## src/rtl/cpc_pkg.sv

```systemverilog
// Purpose: shared constants and types for the CPC host boot/ROM loading path.
// Latency: n/a (package only).
// Backpressure: n/a. Provides header command codes, header field layout and loader state type.
package cpc_pkg;

    localparam logic [7:0] CMD_LOAD = 8'h01;
    localparam logic [7:0] CMD_DONE = 8'hFF;

    // Header word layout: [31:24] cmd, [23:16] slot, [15:0] byte count
    localparam int HDR_CMD_LSB  = 24;
    localparam int HDR_SLOT_LSB = 16;
    localparam int HDR_CNT_LSB  = 0;
    localparam int HDR_CNT_W    = 16;

    typedef struct packed {
        logic [7:0]           cmd;
        logic [7:0]           slot;
        logic [HDR_CNT_W-1:0] count;
    } hdr_t;

    typedef enum logic [2:0] {
        ST_IDLE,
        ST_HDR_ACK,
        ST_WAIT_WORD,
        ST_UNPACK,
        ST_WORD_ACK,
        ST_DONE
    } ldr_state_e;

endpackage

```

## src/rtl/cpc_req_ack_slave.sv

```systemverilog
// Purpose: 4-phase req/ack slave; captures a word, pulses word_valid_o, acks once word_done_i is seen.
// Latency: capture on first clk with req_i=1 (and accept_i); ack_o rises the cycle after word_done_i.
// Backpressure: ack_o is withheld until the consumer signals word_done_i; ack_o drops once req_i is seen low.
// Ports: clk/reset (async, active-high); accept_i consumer ready; req_i/data_i/ack_o host side;
//        word_valid_o one-cycle capture pulse, word_o captured word, word_done_i consumer finished.
module cpc_req_ack_slave #(
    parameter int DATA_W = 32
) (
    input  logic              clk,
    input  logic              reset,
    input  logic              accept_i,
    input  logic              req_i,
    input  logic [DATA_W-1:0] data_i,
    output logic              ack_o,
    output logic              word_valid_o,
    output logic [DATA_W-1:0] word_o,
    input  logic              word_done_i
);

    typedef enum logic [1:0] {
        HS_IDLE,
        HS_BUSY,
        HS_ACK
    } hs_state_e;

    hs_state_e         state_q, state_d;
    logic [DATA_W-1:0] word_q;

    // State register
    always_ff @(posedge clk or posedge reset) begin
        if (reset) begin
            state_q <= HS_IDLE;
        end else begin
            state_q <= state_d;
        end
    end

    // Next-state logic
    always_comb begin
        state_d = state_q;
        case (state_q)
            HS_IDLE: if (req_i && accept_i) state_d = HS_BUSY;
            HS_BUSY: if (word_done_i)       state_d = HS_ACK;
            HS_ACK:  if (!req_i)            state_d = HS_IDLE;
            default:                        state_d = HS_IDLE;
        endcase
    end

    // Outputs: ack decoded from the state register, so it is glitch-free
    always_comb begin
        ack_o        = (state_q == HS_ACK);
        word_valid_o = (state_q == HS_IDLE) && req_i && accept_i;
    end

    always_ff @(posedge clk or posedge reset) begin
        if (reset) begin
            word_q <= '0;
        end else if (word_valid_o) begin
            word_q <= data_i;
        end
    end

    assign word_o = word_q;

endmodule

```

## src/rtl/cpc_rom_loader.sv

```systemverilog
// Purpose: host-to-SRAM ROM loader; header words pick a ROM slot, payload bytes are written to SRAM.
// Latency: header ack 1 cycle after capture; payload ack 1 cycle after the word's last granted byte write.
// Backpressure: payload ack waits for all bytes of the word; mem_gnt may drop any cycle, stalling with addr/data held.
// Ports: clk/reset (async, active-high); host_bootdata/_req/_ack host 4-phase link;
//        host_rom_initialised, slot_valid, load_error, busy status; mem_req/mem_gnt arbiter;
//        sram_addr/sram_dout/sram_we byte write port (sram_we = mem_req & mem_gnt).
module cpc_rom_loader
    import cpc_pkg::*;
#(
    parameter int                ADDR_W    = 21,
    parameter int                NUM_SLOTS = 8,
    parameter int                SLOT_LOG2 = 14,
    parameter logic [ADDR_W-1:0] BASE_ADDR = 21'h100000
) (
    input  logic                 clk,
    input  logic                 reset,
    input  logic [31:0]          host_bootdata,
    input  logic                 host_bootdata_req,
    output logic                 host_bootdata_ack,
    output logic                 host_rom_initialised,
    output logic [NUM_SLOTS-1:0] slot_valid,
    output logic                 load_error,
    output logic                 busy,
    output logic                 mem_req,
    input  logic                 mem_gnt,
    output logic [ADDR_W-1:0]    sram_addr,
    output logic [7:0]           sram_dout,
    output logic                 sram_we
);

    localparam int SLOT_BYTES = 1 << SLOT_LOG2;

    ldr_state_e           state_q, state_d;
    logic                 word_valid;
    logic                 word_done;
    logic                 accept;
    logic [31:0]          word_q;
    hdr_t                 hdr;

    logic [7:0]           slot_q;
    logic [15:0]          rem_q;
    logic [1:0]           byte_idx_q;
    logic [SLOT_LOG2:0]   offset_q;
    logic                 discard_q;
    logic [NUM_SLOTS-1:0] slot_valid_q;
    logic                 init_q;
    logic                 err_q;
    logic                 mem_req_q;
    logic [ADDR_W-1:0]    addr_q;
    logic [7:0]           dout_q;

    logic                 hdr_is_load;
    logic                 hdr_bad;
    logic [NUM_SLOTS-1:0] hdr_mask;
    logic [NUM_SLOTS-1:0] slot_mask;
    logic [ADDR_W-1:0]    slot_base;
    logic                 last_byte;
    logic [1:0]           next_idx;
    logic [7:0]           next_byte;
    logic                 ack_release;

    cpc_req_ack_slave #(.DATA_W(32)) u_hs (
        .clk          (clk),
        .reset        (reset),
        .accept_i     (accept),
        .req_i        (host_bootdata_req),
        .data_i       (host_bootdata),
        .ack_o        (host_bootdata_ack),
        .word_valid_o (word_valid),
        .word_o       (word_q),
        .word_done_i  (word_done)
    );

    assign hdr         = hdr_t'(word_q);
    assign hdr_is_load = (hdr.cmd == CMD_LOAD);
    assign hdr_bad     = (int'(hdr.slot) >= NUM_SLOTS) || (int'(hdr.count) > SLOT_BYTES);
    // Out-of-range slots shift the bit out entirely; only used for in-range slots anyway
    assign hdr_mask    = NUM_SLOTS'(1) << hdr.slot;
    assign slot_mask   = NUM_SLOTS'(1) << slot_q;
    assign slot_base   = BASE_ADDR + (ADDR_W'(slot_q) << SLOT_LOG2);
    // Partial last word: stop as soon as the remaining count hits its final byte
    assign last_byte   = (byte_idx_q == 2'd3) || (rem_q == 16'd1);
    assign next_idx    = byte_idx_q + 2'd1;
    assign next_byte   = word_q[{next_idx, 3'b000} +: 8];
    // Host has seen our ack and dropped req: the handshake slave releases ack this edge
    assign ack_release = host_bootdata_ack && !host_bootdata_req;

    // State register
    always_ff @(posedge clk or posedge reset) begin
        if (reset) begin
            state_q <= ST_IDLE;
        end else begin
            state_q <= state_d;
        end
    end

    // Next-state logic
    always_comb begin
        state_d = state_q;
        case (state_q)
            ST_IDLE, ST_DONE: begin
                if (word_valid) state_d = ST_HDR_ACK;
            end
            ST_HDR_ACK: begin
                if (hdr_is_load && (hdr.count != 16'd0)) begin
                    state_d = ST_WAIT_WORD;
                end else if (init_q || (hdr.cmd == CMD_DONE)) begin
                    state_d = ST_DONE;
                end else begin
                    state_d = ST_IDLE;
                end
            end
            ST_WAIT_WORD: begin
                if (word_valid) state_d = discard_q ? ST_WORD_ACK : ST_UNPACK;
            end
            ST_UNPACK: begin
                if (sram_we && last_byte) state_d = ST_WORD_ACK;
            end
            ST_WORD_ACK: begin
                if (ack_release) begin
                    if (rem_q != 16'd0) begin
                        state_d = ST_WAIT_WORD;
                    end else begin
                        state_d = init_q ? ST_DONE : ST_IDLE;
                    end
                end
            end
            default: state_d = ST_IDLE;
        endcase
    end

    // Output decode
    always_comb begin
        busy      = (state_q != ST_IDLE) && (state_q != ST_DONE);
        accept    = (state_q == ST_IDLE) || (state_q == ST_DONE) || (state_q == ST_WAIT_WORD);
        // Discarded payload words are released on their first WORD_ACK cycle (ack still low)
        word_done = (state_q == ST_HDR_ACK)
                 || ((state_q == ST_UNPACK) && sram_we && last_byte)
                 || ((state_q == ST_WORD_ACK) && !host_bootdata_ack);
    end

    // Datapath and status registers
    always_ff @(posedge clk or posedge reset) begin
        if (reset) begin
            slot_q       <= '0;
            rem_q        <= '0;
            byte_idx_q   <= '0;
            offset_q     <= '0;
            discard_q    <= 1'b0;
            slot_valid_q <= '0;
            init_q       <= 1'b0;
            err_q        <= 1'b0;
            mem_req_q    <= 1'b0;
            addr_q       <= '0;
            dout_q       <= '0;
        end else begin
            case (state_q)
                ST_HDR_ACK: begin
                    if (hdr_is_load) begin
                        rem_q    <= hdr.count;
                        offset_q <= '0;
                        slot_q   <= hdr.slot;
                        if (hdr_bad) begin
                            err_q     <= 1'b1;
                            discard_q <= 1'b1;
                        end else begin
                            discard_q <= 1'b0;
                            // Reloading invalidates the slot; an empty image is complete at once
                            slot_valid_q <= (slot_valid_q & ~hdr_mask)
                                          | ((hdr.count == 16'd0) ? hdr_mask : '0);
                        end
                    end else if (hdr.cmd == CMD_DONE) begin
                        init_q <= 1'b1;
                    end else begin
                        err_q <= 1'b1;
                    end
                end
                ST_WAIT_WORD: begin
                    if (word_valid) begin
                        if (discard_q) begin
                            rem_q <= (rem_q > 16'd4) ? (rem_q - 16'd4) : 16'd0;
                        end else begin
                            // Word is captured this same edge, so byte 0 comes from the live bus
                            mem_req_q  <= 1'b1;
                            byte_idx_q <= 2'd0;
                            addr_q     <= slot_base + ADDR_W'(offset_q);
                            dout_q     <= host_bootdata[7:0];
                        end
                    end
                end
                ST_UNPACK: begin
                    if (sram_we) begin
                        rem_q      <= rem_q - 16'd1;
                        offset_q   <= offset_q + 1'b1;
                        byte_idx_q <= next_idx;
                        if (last_byte) begin
                            mem_req_q <= 1'b0;
                        end else begin
                            addr_q <= slot_base + ADDR_W'(offset_q + 1'b1);
                            dout_q <= next_byte;
                        end
                    end
                end
                ST_WORD_ACK: begin
                    if (ack_release && (rem_q == 16'd0) && !discard_q) begin
                        slot_valid_q <= slot_valid_q | slot_mask;
                    end
                end
                default: ;
            endcase
        end
    end

    assign host_rom_initialised = init_q;
    assign slot_valid           = slot_valid_q;
    assign load_error           = err_q;
    assign mem_req              = mem_req_q;
    assign sram_addr            = addr_q;
    assign sram_dout            = dout_q;
    assign sram_we              = mem_req_q & mem_gnt;

endmodule
```

## config.mk

```make
export PLATFORM = ihp-sg13g2
export DESIGN_NAME = cpc_rom_loader
export DESIGN_NICKNAME = d
export VERILOG_FILES = /design/src/rtl/cpc_pkg.sv /design/src/rtl/cpc_req_ack_slave.sv /design/src/rtl/cpc_rom_loader.sv
export SDC_FILE = /design/constraint.sdc
export NUM_CORES = 1
export LEC_CHECK = 0
export BUFFER_PORTS_ARGS = -buffer_cell sg13g2_buf_2
export CORE_MARGIN = 20
export CORE_UTILIZATION = 36
export CTS_BUF_LIST = sg13g2_buf_4
export CTS_CLUSTER_DIAMETER = 60
export DETAILED_ROUTE_END_ITERATION = 12
export GPL_TIMING_DRIVEN = 0
export PLACE_DENSITY = 0.6
export SYNTH_ARGS = -nofsm -noshare
export SYNTH_HDL_FRONTEND = slang
export SYNTH_SLANG_ARGS = --single-unit
```

## constraint.sdc

```tcl
create_clock -name clk -period 6.9 [get_ports clk]
set_clock_uncertainty 0.1 [all_clocks]
set_input_delay 0.345 -clock clk [delete_from_list [all_inputs] [get_ports clk]]
set_output_delay 0.345 -clock clk [all_outputs]
set_load 0.05 [all_outputs]
```

Word level (Yosys, flattened, before mapping) --
Cells that the tools add are included.
Cells by class: shift operators 3, bitwise gates (word level) 6, $add $sub $neg 8, mux-type cells 51, eq/ne operators 29, $lt $le $gt $ge 3, reduce and logical (&&, ||, !) cells 45
Operators by type and width (number):
- $mux W21 | 4
- $mux W16 | 5
- $mux W8 | 8
- $pmux W16 S3 | 1
- $pmux W21 S2 | 1
- $logic_not A16 Y1 | 2
- $pmux W8 S2 | 2
- $reduce_bool A16 Y1 | 2
- $shiftx A32 B6 Y8 | 1
- $mux W15 | 2
- $pmux W15 S2 | 1
- $mux W3 | 9
- $ne A2 B2 Y1 const B | 11
- $add A21 B15 Y21 | 1
- $add A21 B16 Y21 | 1
- $add A21 B21 Y21 const A | 1
- $add A15 B1 Y16 const B | 1
- $eq A16 B1 Y1 const B | 1
- $gt A16 B15 Y1 const B | 1
- $gt A16 B3 Y1 const B | 1
- $or A8 B8 Y8 | 2
- $shl A1 B8 Y8 const A | 2
- $sub A16 B1 Y16 const B | 1
- $sub A16 B3 Y16 const B | 1
- other kinds (34) | 83
Word-level totals: bits of input ports 36, output and inout port bits 43, word-level logic and storage cells 159, bits in registers 119

Depth between registers and ports, before layout --
word-level depth 7, depth in mapped cells 10

Cells and area by module --
A second synthesis with hierarchy kept.
Second synthesis, totals: cells, all modules 689, area, all modules 12285.0 µm²
By module, submodules not included:
- cpc_rom_loader | cells each 609, area each 9773.8 µm², instances 1
- cpc_req_ack_slave | cells each 80, area each 2511.1 µm², instances 1

Least setup slack after synthesis --
No wires, ideal clock.
path type register -> register, from reg mem_req_q, in the netlist mem_req, to reg addr_q[14], in the netlist sram_addr[14], cell stages (with the launch flop) 8, data arrival time 1.427 ns, data required time 6.677 ns, path slack 5.250 ns, cells stage by stage dfrbpq_1 nand2_1 inv_1 nand2_1 a221oi_1 buf_2 buf_2 mux2_1
Between the ends: cells in the longest elaborated chain, start to end 3
Ends and longest elaborated chain:
- from (decl) | RTL line cpc_rom_loader.sv:48 | logic mem_req_q;
- from (signal assigned) | RTL line cpc_rom_loader.sv:153 | mem_req_q <= 1'b0;
- from (signal assigned) | RTL line cpc_rom_loader.sv:184 | mem_req_q <= 1'b1;
- from (signal assigned) | RTL line cpc_rom_loader.sv:197 | mem_req_q <= 1'b0;
- $and A1 B1 Y1 | RTL line cpc_rom_loader.sv:220 | assign sram_we = mem_req_q & mem_gnt;
- net sram_we | RTL line cpc_rom_loader.sv:28 | output logic sram_we
- $ne A2 B2 Y1 (no line)
- $reduce_and A5 Y1 (no line)
- to (signal assigned) | RTL line cpc_rom_loader.sv:186 | addr_q <= slot_base + ADDR_W'(offset_q);
- to (signal assigned) | RTL line cpc_rom_loader.sv:199 | addr_q <= slot_base + ADDR_W'(offset_q + 1'b1);
- to (decl) | RTL line cpc_rom_loader.sv:49 | logic [ADDR_W-1:0] addr_q;
The timed path passes the listed nets, and every way through them passes these cells. A chain may end at the register's enable or synchronous reset.

Worst setup path in the final report --
from reg rem_q[2], to reg slot_valid_q[4], in the netlist slot_valid[4]
Between the ends: cells in the longest elaborated chain, start to end 5
Ends and longest elaborated chain:
- from (decl) | RTL line cpc_rom_loader.sv:41 | logic [15:0] rem_q;
- from (signal assigned) | RTL line cpc_rom_loader.sv:160 | rem_q <= hdr.count;
- from (signal assigned) | RTL line cpc_rom_loader.sv:181 | rem_q <= (rem_q > 16'd4) ? (rem_q - 16'd4) : 16'd0;
- from (signal assigned) | RTL line cpc_rom_loader.sv:193 | rem_q <= rem_q - 16'd1;
- $logic_not A16 Y1 | RTL line cpc_rom_loader.sv:205 | if (ack_release && (rem_q == 16'd0) && !discard_q) begin
- $logic_and A1 B1 Y1 (2 in series) | RTL line cpc_rom_loader.sv:205
- $ne A2 B1 Y1 (no line)
- $reduce_and A4 Y1 (no line)
- to (signal assigned) | RTL line cpc_rom_loader.sv:169 | slot_valid_q <= (slot_valid_q & ~hdr_mask)
- to (signal assigned) | RTL line cpc_rom_loader.sv:206 | slot_valid_q <= slot_valid_q | slot_mask;
- to (decl) | RTL line cpc_rom_loader.sv:45 | logic [NUM_SLOTS-1:0] slot_valid_q;
Every way passes these cells.

==> results by group <==
Status
  • Outcome: finished with violations
  • Violations in the final reports: max-fanout violations

Setup path
  • Reg-to-Reg Start: rem_q[2]
  • Required time of the critical path: 7060 ps
  • Critical path startpoint category: flop
  • Timing startpoint of the critical path: rem_q[2]
  • Worst EP arrival: 2300 ps
  • FF-to-FF path depth: 10
  • Worst Setup Path Type: flop to flop
  • Endpoint of the worst-slack reg-to-reg timing path: slot_valid[4]
  • Critical Path End: slot_valid[4]
  • Kind of end point of the critical path: flop
  • Largest driver fanout on the critical path: 8
  • FF-to-FF setup slack: 4760 ps

Layout
  • Number of diodes added for antenna fixing: 0
  • Fraction of layout instances using a drive strength above 1: 16.77%
  • Nets@finish: 983
  • Final std cell area, no fill: 14250 um2
  • Post-synthesis to final-layout area growth: 15.17%

Clock tree
  • Number of post-CTS setup repair buffers: 0
  • Clk buf depth: 3
  • Clk Latency, worst-skew pair: 390 ps
  • TritonCTS clock tree: done
  • Clk slew on worst S/H paths: 40 ps
  • Hold bufs inserted after CTS: 0
  • Total CTS buffers: 49
  • CTS H-tree lvls: 5
  • Clock sink total: 119
  • CTS resizes: 0
  • Library cell used as clock root buffer: buf_4

Logic synthesis
  • Post-synth top flop: dfrbpq_1
  • Post-synthesis average cell area: 16.20 um2
  • Cell count after synthesis: 764
  • Cell type with the highest aggregate area in the netlist: dfrbpq_1
  • Flip-flop and latch count after synthesis: 119
  • Post-synthesis instance area: 12380 um2
  • Synth unique cells: 35
  • Most area-consuming cells after synthesis: dfrbpq_1, o21ai_1, mux2_1
  • Sequential-to-total area share from yosys stat: 47.11%
  • Ys Warns: 1
  • Fraction of post-synthesis cell area in the top cell type by area: 47.11%
  • Leading post-synthesis cells by instance count: dfrbpq_1, o21ai_1, nor2_1
  • Leading cell type by number of instances after synthesis: dfrbpq_1
  • Syn nets: 800

STA
  • Count of endpoints failing hold in the final timing report: 0
  • Actual slew at the worst max-slew pin: 372.3 ps
  • Setup repair after global routing missed its margin: no
  • Setup total negative slack: 0 ps
  • Post-layout minimum cycle time: 2140 ps
  • Max_slew headroom: 85.15%
  • Post-route fraction of the period consumed by the critical path: 31.01%
  • Setup slack of the critical path after layout: 4760 ps
  • Count of final max-slew check failures: 0
  • Setup-violating endpoint count in the final report: 0
  • Achievable clock frequency: 467.4 MHz
  • Final worst hold slack: 49.23 ps
  • Pins over their fanout limit: 1

Place
  • Final HPWL DP: 22580 um
  • Number of buffers added on ports: 78
  • Cell Area, Placed: 13460 um2
  • Post-place setup slack: 4801 ps
  • Final Wtd Congestion: 0.5173

Power
  • Power density relative to cell area: 215.2 nW/um2
  • Max IR drop VDD: 1.833 mV
  • Power Internal: 2020 uW
  • Sw power: 1047 uW
  • Net switching fraction of the power: 34.12%
  • Share of power burned in the clock network: 14.9%
  • Total leakage power: 1.272 uW
  • Power share of the combinational group: 38.1%
  • Sequential group share of total power: 47.0%

Global routing
  • Global-route wire length before repair: 44700 um
  • Number of antenna violations at the first check in global routing: 0
  • Global-route total usage across every layer: 7.710%
  • Vias in the first global route: 6429
  • Grt total ovfl: 0
  • Largest net degree at the start of global routing: 17

Detailed routing
  • Vias per inst: 6.419
  • Detail Route Metal4 WL: 650 um
  • Post-route Metal2 wirelength: 13880 um
  • Wirelength, routed: 29400 um
  • Total Metal3 wirelength after detailed routing: 14820 um
  • Vias: 6124
  • Initial DRC Count: 310
  • Remaining DRCs: 0
  • Detailed Routing Iterations Pass 1: 4
  • Residual antenna-violating net count after detailed routing: 0
  • DR WL/cell: 30.81 um

Die
  • Area of the placeable core: 33530 um2
  • Die outline height: 225.4 um
  • Starting density of the core: 36.91%
  • Die area: 50810 um2
  • Ports placed on the boundary: 79
  • # Taps: 0
  • Die Wd: 225.4 um
  • Number of rows created at floorplan: 48

Run
  • Max-cap viol count: 0

Worst hold path
  • Worst hold path type: input pin to flop
critical path, stage by stage, from the launching register on:
cell,delay (ps)
dfrbpq_1,170
buf_4,70
buf_1,130
nor4_2,350
nand4_1,390
o21ai_1,160
nand4_1,140
buf_4,110
buf_1,150
nor3_2,140
a22oi_1,90
placed cells by master, fill, tap and decap left out, types with 3 or more instances in the layout:
master	n
inv_1	32
buf_2	95
buf_1	93
dfrbpq_1	119
nor2b_1	21
xnor2_1	12
a221oi_1	9
and3_1	5
a21o_1	13
nor4_2	6
o21ai_1	89
xor2_1	13
a21oi_1	54
nand3_1	19
nand4_1	15
nor2_1	78
or2_1	7
or4_1	5
mux4_1	8
nand2b_1	15
nand3b_1	3
a22oi_1	18
mux2_1	41
and2_1	13
buf_4	53
nand2_1	72
nor3_1	27
nor4_1	8
area by class of cell:
type / instances / area (um2)
Inverter: 23 / 125.2
Sequential cell: 119 / 5830
Multi-Input combinational cell: 558 / 5864
Buffer: 64 / 557.0
Fill cell: 2084 / 19280
Timing Repair Buffer: 132 / 1118
Clock inverter: 9 / 48.99
Clock buffer: 49 / 711.2
routing by layer:
| layer | GRT usage (%) | part of all wire [%] | vias to the layer above |
|---|---|---|---|
| Metal4 | 0.07746 | 2.2 | 4 |
| Metal5 | 0.03396 | 0.15 | - |
| Metal2 | 17.01 | 47 | 2864 |
| Metal1 | - | - | 3154 |
| Metal3 | 13.99 | 50 | 102 |
power groups by stage:
stage               Combinational, uW  Clock [uW]  Sequential [uW]
global placement                 1120           0             1460
finish                           1170         458             1440
CTS                              1170         462             1440
detailed placement               1160           0             1450
floorplan                         706           0             1530
global route                     1270         499             1460
state kept, by name, summed over array words and instances, names as in the netlist:
name                  flops
discard_q                 1
slot_q                    8
load_error                1
host_rom_initialised      1
u_hs.state_q              2
byte_idx_q                2
state_q                   3
sram_dout                 8
rem_q                    16
sram_addr                21
mem_req                   1
u_hs.word_o              32
offset_q                 15
slot_valid                8
cell families after synthesis:
kind of cell | Yosys count | synth area share [%]
flip-flops | 119 | 47.11
multiplexers | 49 | 8.474
AND/OR/NAND/NOR | 300 | 21.41
XOR/XNOR | 25 | 2.932
AO/OA/AOI/OAI | 184 | 14.57
buffers and inverters | 87 | 5.513
worst min path at each step:
stage,depth (start not counted),endpoint,start
2_1_floorplan,2,offset_q[10],offset_q[10]
3_3_place_gp,2,slot_valid[2],slot_valid[2]
3_5_place_dp,1,load_error,load_error
4_1_cts,2,u_hs.word_o[23],host_bootdata[23]
5_1_grt,2,u_hs.word_o[18],host_bootdata[18]
6_report,2,u_hs.word_o[13],host_bootdata[13]
stage by stage:
stage	std cells	util (%)	power [uW]
after CTS	952	42.41	3069
after global routing	954	42.51	3232
after floorplan	764	-	2238
after detailed placement	894	40.15	2610
final	954	42.51	3068
after global placement	842	39.02	2573
No activity file was read; power rests on OpenSTA's default activity.
